## src/rtl/rggen_register_access_driver.sv

```systemverilog
// rggen_register_access_driver
//
// Register-side access driver for one register. It accepts a single bus
// request, decodes it against ADDRESS and issues one bit-field access
// strobe with registered read/write masks and write data. It then
// returns read data and status on a valid/ready response channel.
//
// Optional feature macro: RGGEN_ACCESS_DRIVER_WAIT_EN
//   When defined, adds i_field_ready. The ACCESS state then holds the
//   field strobe until the fields accept it.
//
// Ports:
//   i_clk, i_rst_n          clock, asynchronous active-low reset
//   i_req_*                 request channel (valid/ready, address, write, data, strobe)
//   o_rsp_*                 response channel (valid/ready, read data, status)
//   o_field_*               bit-field access (valid, read/write masks, write data)
//   i_field_read_data       combinational read data from the fields
//   i_field_ready           (WAIT_EN only) field access accepted
module rggen_register_access_driver #(
    parameter int                       ADDRESS_WIDTH = 8,
    parameter int                       DATA_WIDTH    = 32,
    parameter logic [ADDRESS_WIDTH-1:0] ADDRESS       = '0,
    parameter bit                       READABLE      = 1'b1,
    parameter bit                       WRITABLE      = 1'b1
) (
    input  logic                    i_clk,
    input  logic                    i_rst_n,
    input  logic                    i_req_valid,
    output logic                    o_req_ready,
    input  logic [ADDRESS_WIDTH-1:0] i_req_address,
    input  logic                    i_req_write,
    input  logic [DATA_WIDTH-1:0]   i_req_write_data,
    input  logic [DATA_WIDTH/8-1:0] i_req_strobe,
    output logic                    o_rsp_valid,
    input  logic                    i_rsp_ready,
    output logic [DATA_WIDTH-1:0]   o_rsp_read_data,
    output logic [1:0]              o_rsp_status,
    output logic                    o_field_valid,
    output logic [DATA_WIDTH-1:0]   o_field_read_mask,
    output logic [DATA_WIDTH-1:0]   o_field_write_mask,
    output logic [DATA_WIDTH-1:0]   o_field_write_data,
`ifdef RGGEN_ACCESS_DRIVER_WAIT_EN
    input  logic                    i_field_ready,
`endif
    input  logic [DATA_WIDTH-1:0]   i_field_read_data
);

    localparam int STRB_W = DATA_WIDTH / 8;
    localparam int LSB    = $clog2(STRB_W);
    // Byte-offset bits inside the register are don't-care for the decode.
    localparam logic [ADDRESS_WIDTH-1:0] ADDR_MASK = {ADDRESS_WIDTH{1'b1}} << LSB;

    localparam logic [1:0] STATUS_OKAY   = 2'b00;
    localparam logic [1:0] STATUS_SLVERR = 2'b10;
    localparam logic [1:0] STATUS_DECERR = 2'b11;

    typedef enum logic [1:0] {
        IDLE,
        ACCESS,
        RESPONSE
    } state_t;

    function automatic logic [DATA_WIDTH-1:0] expand_strobe(input logic [STRB_W-1:0] strobe);
        logic [DATA_WIDTH-1:0] mask;
        mask = '0;
        for (int i = 0; i < STRB_W; i++) begin
            mask[8*i+:8] = {8{strobe[i]}};
        end
        return mask;
    endfunction

    state_t state;
    logic   write_q;
    logic   hit;
    logic   permitted;
    logic   access_done;

    assign hit       = ((i_req_address ^ ADDRESS) & ADDR_MASK) == '0;
    assign permitted = i_req_write ? WRITABLE : READABLE;

`ifdef RGGEN_ACCESS_DRIVER_WAIT_EN
    assign access_done = i_field_ready;
`else
    assign access_done = 1'b1;
`endif

    always_ff @(posedge i_clk or negedge i_rst_n) begin
        if (!i_rst_n) begin
            state              <= IDLE;
            write_q            <= 1'b0;
            o_req_ready        <= 1'b1;
            o_rsp_valid        <= 1'b0;
            o_rsp_read_data    <= '0;
            o_rsp_status       <= STATUS_OKAY;
            o_field_valid      <= 1'b0;
            o_field_read_mask  <= '0;
            o_field_write_mask <= '0;
            o_field_write_data <= '0;
        end else begin
            case (state)
                IDLE: begin
                    if (i_req_valid) begin
                        write_q     <= i_req_write;
                        o_req_ready <= 1'b0;
                        if (hit && permitted) begin
                            state              <= ACCESS;
                            o_field_valid      <= 1'b1;
                            o_field_read_mask  <= i_req_write ? '0 : '1;
                            o_field_write_mask <= i_req_write ? expand_strobe(i_req_strobe) : '0;
                            o_field_write_data <= i_req_write_data;
                        end else begin
                            // Rejected requests skip the field access entirely.
                            state           <= RESPONSE;
                            o_rsp_valid     <= 1'b1;
                            o_rsp_status    <= hit ? STATUS_SLVERR : STATUS_DECERR;
                            o_rsp_read_data <= '0;
                        end
                    end
                end
                ACCESS: begin
                    if (access_done) begin
                        // Sampled on the closing edge: value before any read side effect.
                        state              <= RESPONSE;
                        o_field_valid      <= 1'b0;
                        o_field_read_mask  <= '0;
                        o_field_write_mask <= '0;
                        o_rsp_valid        <= 1'b1;
                        o_rsp_status       <= STATUS_OKAY;
                        o_rsp_read_data    <= write_q ? '0 : i_field_read_data;
                    end
                end
                RESPONSE: begin
                    if (i_rsp_ready) begin
                        state           <= IDLE;
                        o_rsp_valid     <= 1'b0;
                        o_rsp_status    <= STATUS_OKAY;
                        o_rsp_read_data <= '0;
                        o_req_ready     <= 1'b1;
                    end
                end
                default: begin
                    state              <= IDLE;
                    o_req_ready        <= 1'b1;
                    o_rsp_valid        <= 1'b0;
                    o_field_valid      <= 1'b0;
                    o_field_read_mask  <= '0;
                    o_field_write_mask <= '0;
                end
            endcase
        end
    end

endmodule

```

## config.mk

```make
export PLATFORM = ihp-sg13g2
export DESIGN_NAME = rggen_register_access_driver
export DESIGN_NICKNAME = d
export VERILOG_FILES = /design/src/rtl/rggen_register_access_driver.sv
export SDC_FILE = /design/constraint.sdc
export NUM_CORES = 1
export LEC_CHECK = 0
export ABC_AREA = 0
export ABC_CLOCK_PERIOD_IN_PS = 800
export BUFFER_PORTS_ARGS = -buffer_cell sg13g2_buf_2
export CAP_MARGIN = 20
export CELL_PAD_IN_SITES_DETAIL_PLACEMENT = 0
export CELL_PAD_IN_SITES_GLOBAL_PLACEMENT = 1
export CORE_MARGIN = 24
export CORE_UTILIZATION = 32
export CTS_CLUSTER_DIAMETER = 100
export DETAILED_ROUTE_END_ITERATION = 12
export PLACE_DENSITY_LB_ADDON = 0.1
export RECOVER_POWER = 25
export SLEW_MARGIN = 20
export SYNTH_ARGS = -nofsm -noshare
export SYNTH_HDL_FRONTEND = slang
export SYNTH_SLANG_ARGS = --single-unit
```

## constraint.sdc

```tcl
create_clock -name i_clk -period 0.8 [get_ports i_clk]
set_input_delay 0.12 -clock i_clk [delete_from_list [all_inputs] [get_ports i_clk]]
set_output_delay 0.12 -clock i_clk [all_outputs]
set_load 0.02 [all_outputs]
```

==> impl_results.md, run 1 <==
* Largest net degree at the start of global routing at 17
* HP Class: in -> reg
* Worst path arrival time at between 1 and 1.5 ns
* Failing checks: max-fanout violations, negative setup slack
* Maximum capacitance violations at 0
* H-Tree Depth at 4
* Total wire length at between 20000 and 25000 um
* Largest cells by area after synthesis: dfrbpq_1 59%, mux2_1 11%, buf_1 8.0%
* CTS tree: built
* YS warnings at 1
* DR vias/cell at about 5.2
* Num Clock Sinks at 76
* Die Area at 35340 um^2
* Final Max Tran Viols at 0
* IO buf count at roughly 210
* Skew final at about 0.0065 ns
* Count leader, synth: dfrbpq_1
* Path depth of the worst reg2reg path at 7
* Reg-to-Reg End: o_rsp_read_data[2]
* Top post-synthesis cells by count: 76 x dfrbpq_1, 69 x buf_1, 38 x inv_1, 38 x mux2_1, 33 x o21ai_1
* VDD IR max at around 26 mV
* P_leak at roughly 600 nW
* Gpl congestion at between 0.5 and 0.6
* Most used DFF post-synth: dfrbpq_1
* Worst Setup EP: o_rsp_read_data[2]
* Worst-path cell chain: buf_1, buf_1, nor2b_2, buf_8, buf_8, nand3b_1, o21ai_1
* Outcome: complete, but fails checks
* Count of cell types in the netlist at 22
* CTS buffer count at 17
* Crit. path cell count at 7
* Setup TNS at -16.35 ns
* Top cell type's share of synthesized area at ~60%
* CP required at 0.95 ns
* Unrepaired setup endpoints after global routing: yes
* CORE AREA at between 15000 and 20000 um^2
* Starting Density at approximately 33%
* HPWL Detailed at ~14000 um
* WS Path Type: reg -> reg
* Power Density at 987.6 nW/um^2
* Reg2Reg Setup Slack at -0.25 ns
* Chip height at approximately 190 um
* Die Width at about 190 um
* Critical Path Slowest Stage Cell: dfrbpq_2
* Std-Cell Rows at 36
* Grt total ovfl at 0
* Total GRT Usage at between 7 and 8%
* Well Taps at 0
* Clock-pin transition on the worst setup and hold timing paths at around 0.03 ns
* Area Growth Syn to Fin at 99.74%
* Crit Reg-Reg Startpoint: state[0]
* Max FO, Critical Path at 6
* Fmax at around 0.95 GHz
* Worst Setup Start Kind: register
* Worst-skew pair later-pin latency at 0.29 ns
* Syn nets at between 400 and 500
* Register area share after synthesis at between 50 and 60%
* CP Capture Type: register
* Post-Synthesis Cells at ~330
* Fill cells at just over 800
* DR vias at slightly above 3000
* #FFs+latches synth at between 70 and 80
* 1st-iter DRT viols at about 140
* TritonRoute pass-1 iters at 4
* Hold Worst Slack at approximately 0.012 ns
* Share of layout cells above drive strength 1 at 47.58%
* Setup ws final at -0.2504 ns
* Io pins at 214
* Avg Cell Area, Syn at about 19 um^2
* Post-route minimum period at 1.050 ns
* Yosys top cell by area: dfrbpq_1
* Final ANT Viol Nets at 0
* Clock root buffer: buf_8
* Post-route DRC at 0
* Final hold viol count at 0
* Period utilization at 131.3%
* Initial antenna violation count at 0
* Slew @ Worst Pin at between 0.2 and 0.3 ns
* Vias in the first global route at between 3000 and 4000
* Worst setup startpoint: state[0]
* Clk buf depth at 2
* Layout Nets at 678
* Largest stage delay on the critical path at roughly 0.2 ns
* First-pass GRT wire length at about 28000 um
* Crit-path leading delay family: buffers and inverters
* Post-Syn Area at around 6300 um^2
* Bufs and invs on worst path at 4
* Routed wire per std cell at 35.44 um
* Final setup vio count at roughly 110
* Rel. slew slack at between 80 and 90%
* # diodes at 0
* Max-fanout violation count at 1
report_power, final:
| group | internal, mW | switching, mW |
|---|---|---|
| Clock | 3.00 | 1.30 |
| Combinational | 1.61 | 0.916 |
| Sequential | 5.44 | 0.103 |
| Total | 10.1 | 2.32 |
how the worst min path moves through the flow:
stage	from	end	slack, ns	depth (start not counted)
6_report	i_field_read_data[28]	o_rsp_read_data[28]	0.01	3
3_3_place_gp	o_rsp_read_data[5]	o_rsp_read_data[5]	0.29	2
3_5_place_dp	o_rsp_read_data[24]	o_rsp_read_data[24]	0.29	2
4_1_cts	i_field_read_data[28]	o_rsp_read_data[28]	0.0007	3
5_1_grt	i_req_write_data[21]	o_field_write_data[21]	0.002	2
2_1_floorplan	i_rst_n	o_field_read_mask[30]	0.22	0
routing by layer:
metal	global-route usage (%)	routed length, um	vias to the layer above
Metal1	-	-	1627
Metal2	18.84	12520	1459
Metal3	10.98	8387	30
Metal4	0	317	0
Metal5	0	0	-
layout by cell type, fill, tap and decap left out, types with 3 or more instances in the layout:
| master | count |
|---|---|
| dfrbpq_2 | 8 |
| buf_8 | 28 |
| inv_1 | 41 |
| dlygate4sd3_1 | 34 |
| dfrbpq_1 | 68 |
| o21ai_1 | 33 |
| a21oi_1 | 4 |
| buf_16 | 85 |
| buf_2 | 151 |
| and2_1 | 4 |
| nand3b_1 | 32 |
| nor2_2 | 3 |
| mux2_1 | 38 |
| nor2_1 | 3 |
| buf_1 | 44 |
| nor2b_1 | 5 |
| buf_4 | 3 |
metrics by stage:
step / total power, mW / setup WS, ns / cell area (um^2) / cells / util, %
after floorplan: 6.308 / -0.09556 / 6349 / 327 / -
after global placement: 7.001 / -0.2642 / 8435 / 522 / 44.38
after detailed placement: 7.007 / -0.2680 / 8435 / 522 / 44.38
after CTS: 12.16 / -0.1898 / 11620 / 585 / 61.16
after global routing: 12.74 / -0.3336 / 12520 / 599 / 65.89
final: 12.37 / -0.2504 / 12520 / 599 / 65.89
worst register-to-register path: stages, from the launching register on:
cell	delay, ns
dfrbpq_2	0.20
buf_1	0.11
buf_1	0.09
nor2b_2	0.13
buf_8	0.10
buf_8	0.08
nand3b_1	0.12
o21ai_1	0.07
logic make-up after synthesis:
logic type	after synthesis	share of synthesized area [%]
AND/OR/NAND/NOR	58	10.39
flip-flops	76	59.38
AO/OA/AOI/OAI	40	6.019
multiplexers	38	11.00
buffers and inverters	115	13.22
repair_timing:
action                                  CTS  global route
hold endpoints to repair                 26             8
resized for setup                       143            53
setup buffers                            17             9
endpoints found under the setup margin  137           141
pin swaps                                 2             6
hold buffers                             26             8
gates cloned                              0             0
state kept, by name, summed over array words and instances, names as in the netlist:
| signal | count |
|---|---|
| o_field_write_data | 32 |
| o_rsp_read_data | 32 |
| o_field_write_mask | 4 |
| state | 2 |
| o_field_read_mask | 1 |
| o_field_valid | 1 |
| o_req_ready | 1 |
| o_rsp_status | 1 |
| o_rsp_valid | 1 |
| write_q | 1 |
final cells by class:
type | instances | area [um^2] | share of cell area [%]
Timing Repair Buffer | 328 | 6055 | 48.34
Sequential cell | 76 | 3738 | 29.84
Multi-Input combinational cell | 136 | 1753 | 13.99
Clock buffer | 17 | 749.3 | 5.983
Inverter | 38 | 208.7 | 1.666
Clock inverter | 4 | 21.77 | 0.1738
Note: power is estimated with default switching activity, not from simulation.
==> inputs of run 2 (changes only) <==
--- a/config.mk
+++ b/config.mk
@@ -11,6 +11,7 @@
 export CAP_MARGIN = 20
 export CELL_PAD_IN_SITES_DETAIL_PLACEMENT = 0
 export CELL_PAD_IN_SITES_GLOBAL_PLACEMENT = 1
+export CORE_ASPECT_RATIO = 1.2
 export CORE_MARGIN = 24
 export CORE_UTILIZATION = 32
 export CTS_CLUSTER_DIAMETER = 100
==> run 2 against run 1 <==
The flow still finishes with violations (max-fanout violations, negative setup slack). Fmax increased by 6.5%. Via count decreased by 4.6%. Design area decreased by 9.9%. Register-to-register slack improved by 0.08 ns. Sequential cell count unchanged. Clock skew decreased by 0.0043 ns. Global-route usage decreased by 0.48 points. First-iteration DRC count decreased by 45%. Sequential share of layout area increased by 3.3 points. Power decreased by 2.9%. Worst hold slack improved by 0.0036 ns. Wire length decreased by 15%. Critical endpoint is now o_field_read_mask[20].
==> impl_results.md, run 2 (synthesized netlist as in run 1, its figures left out) <==
* Period utilization at 123.3% (was 131.3%)
* IO buf count at 211 (unchanged)
* Largest net degree at the start of global routing at 17 (unchanged)
* Fill cells at 947 (was 821)
* Crit-path leading delay family: buffers and inverters (unchanged)
* Outcome: complete, but fails checks (unchanged)
* Io pins at 214 (unchanged)
* Setup TNS at -14.89 ns (was -16.35 ns)
* H-Tree Depth at 4 (unchanged)
* Layout Nets at 679 (was 678)
* Hold Worst Slack at 0.01566 ns (was 0.01204 ns)
* Failing checks: max-fanout violations, negative setup slack (unchanged)
* Std-Cell Rows at 39 (was 36)
* # diodes at 0 (unchanged)
* Starting Density at 33.31% (was 32.99%)
* Final ANT Viol Nets at 0 (unchanged)
* Pint at 9.855 mW (was 10.05 mW)
* Biggest regs: o_field_write_data (32), o_rsp_read_data (32), o_field_write_mask (4) (unchanged)
* TritonRoute pass-1 iters at 4 (unchanged)
* Vias in the first global route at 3396 (was 3344)
* 1st-iter DRT viols at 76 (was 139)
* Critical Path Slowest Stage Cell: dfrbpq_2 (unchanged)
* Worst Setup Start Kind: register (unchanged)
* Total GRT Usage at 6.758% (was 7.236%)
* Commonest non-fill, non-tap cells in the layout: 158 x buf_2, 79 x buf_8, 68 x dfrbpq_1 (was 151 x buf_2, 85 x buf_16, 68 x dfrbpq_1)
* First-pass GRT wire length at 25520 um (was 27580 um)
* Clock root buffer: buf_8 (unchanged)
* CTS buffer count at 17 (unchanged)
* Grt total ovfl at 0 (unchanged)
* Place WS at -0.2525 ns (was -0.2680 ns)
* Net switching fraction of the power at 17.98% (was 18.74%)
* Net Sw Power at 2.160 mW (was 2.318 mW)
* Clock-pin transition on the worst setup and hold timing paths at 0.03 ns (about the same)
* Total wire length at 18070 um (was 21230 um)
* Routed wire per std cell at 29.58 um (was 35.44 um)
* Core Util, Final at 59.93% (was 65.89%)
* Slew @ Worst Pin at 0.2453 ns (was 0.2558 ns)
* Comb power frac at 17.1% (was 20.4%)
* CORE AREA at 18820 um^2 (was 19010 um^2)
* Initial antenna violation count at 0 (unchanged)
* Clock Power Share at 36.9% (was 34.8%)
* Clk buf depth at 2 (unchanged)
* HP Class: in -> reg (unchanged)
* Unrepaired setup endpoints after global routing: yes (unchanged)
* Commonest non-fill, non-tap cell in the layout: buf_2 (unchanged)
* P_leak at 611.3 nW (was 602.6 nW)
* Share of layout cells above drive strength 1 at 47.30% (was 47.58%)
* CTS tree: built (unchanged)
* Area Growth Syn to Fin at 79.89% (was 99.74%)
* CP Capture Type: output port (was register)
* DR vias at 2974 (was 3116)
* Maximum capacitance violations at 0 (unchanged)
* Flop pwr share at 46.0% (was 44.8%)
* Final hold viol count at 0 (unchanged)
* Rel. slew slack at 90.22% (was 89.80%)
* Max FO, Critical Path at 8 (was 6)
* Most Frequent Cell on Critical Path: buf_16
* Worst-skew pair later-pin latency at 0.29 ns (about the same)
* Post-route minimum period at 0.9864 ns (was 1.050 ns)
* Well Taps at 0 (unchanged)
* Setup ws final at -0.1864 ns (was -0.2504 ns)
* Num Clock Sinks at 76 (unchanged)
* Die Width at 175.8 um (was 188.0 um)
* DR vias/cell at 4.867 (was 5.202)
* Power Density at 1065 nW/um^2 (was 987.6 nW/um^2)
* Skew final at 0.002246 ns (was 0.006497 ns)
* WS Path Type: reg -> out (was reg -> reg)
* Fmax at 1.014 GHz (was 0.9520 GHz)
* HPWL Detailed at 14070 um (about the same)
* Bufs and invs on worst path at 5 (was 4)
* Max-fanout violation count at 1 (unchanged)
* Chip height at 201.3 um (was 188.0 um)
* Final Max Tran Viols at 0 (unchanged)
* Post-route DRC at 0 (unchanged)
* Final setup vio count at 103 (was 107)
* VDD IR max at 16.98 mV (was 26.21 mV)
* Largest stage delay on the critical path at 0.19 ns (was 0.20 ns)
* Gpl congestion at 0.5864 (was 0.5559)
* Worst path arrival time at 0.87 ns (was 1.20 ns)
* Worst-path cell chain: buf_8, buf_16, buf_16, buf_16, buf_8 (was buf_1, buf_1, nor2b_2, buf_8, buf_8, nand3b_1, o21ai_1)
* CP required at 0.68 ns (was 0.95 ns)
* Die Area at 35390 um^2 (was 35340 um^2)
## run 2: routing by layer
layer / track usage (%) / wire, um / vias up
Metal5: 0 / 0 / -
Metal2: 16.09 / 9767 / 1328
Metal4: 0 / 28 / 0
Metal3: 11.46 / 8275 / 8
Metal1: - / - / 1638
## run 2: metrics by stage
step                instance area (um^2)  total power [mW]  cells
floorplan                           6349             6.308    327
global placement                    8535             7.024    530
detailed placement                  8535             7.036    530
CTS                                10740             11.92    604
global route                       11280             12.41    611
finish                             11280             12.02    611
## run 2: final cells by class
class                   count  area (um^2)  share of cell area (%)
clock inverters             4        21.77                  0.1930
clock buffers              28        829.2                   7.351
flip-flops and latches     76         3738                   33.13
repair buffers            329         4728                   41.92
inverters                  38        212.3                   1.882
multi-input cells         136         1751                   15.52
## run 2: power groups by stage
stage	registers [mW]	clock network, mW	logic [mW]
floorplan	5.67	0	0.638
global placement	5.56	0	1.46
detailed placement	5.56	0	1.48
CTS	5.53	4.52	1.87
global route	5.55	4.68	2.18
finish	5.53	4.43	2.06
## run 2: worst register-to-register path, stage delays in order (launching register included)
cell      delay (ns)
dfrbpq_2        0.21
buf_1           0.08
nor2_2          0.06
nand4_1         0.11
buf_4           0.15
buf_4           0.11
mux2_1          0.13
## run 2: worst paths after layout
check	start	end	slack, ns	depth (start not counted)
max in group asynchronous	i_rst_n	state[0]	0.13	3
worst min-delay path	i_field_read_data[6]	o_rsp_read_data[6]	0.02	3
min in group asynchronous	i_rst_n	o_field_write_data[8]	0.10	1
worst max-delay path	o_field_read_mask[30]	o_field_read_mask[20]	-0.19	5
worst max register to register	state[0]	o_field_write_data[11]	-0.17	6
worst min register to register	o_field_valid	o_field_valid	0.29	2
## run 2: what timing repair did
| item | 4_1_cts | 5_1_grt |
|---|---|---|
| pin swaps | 2 | 2 |
| resized for setup | 76 | 53 |
| hold buffers | 28 | 2 |
| endpoints found under the hold margin | 28 | 2 |
| gates cloned | 0 | 0 |
| setup buffers | 14 | 11 |
| setup endpoints to repair | 132 | 136 |
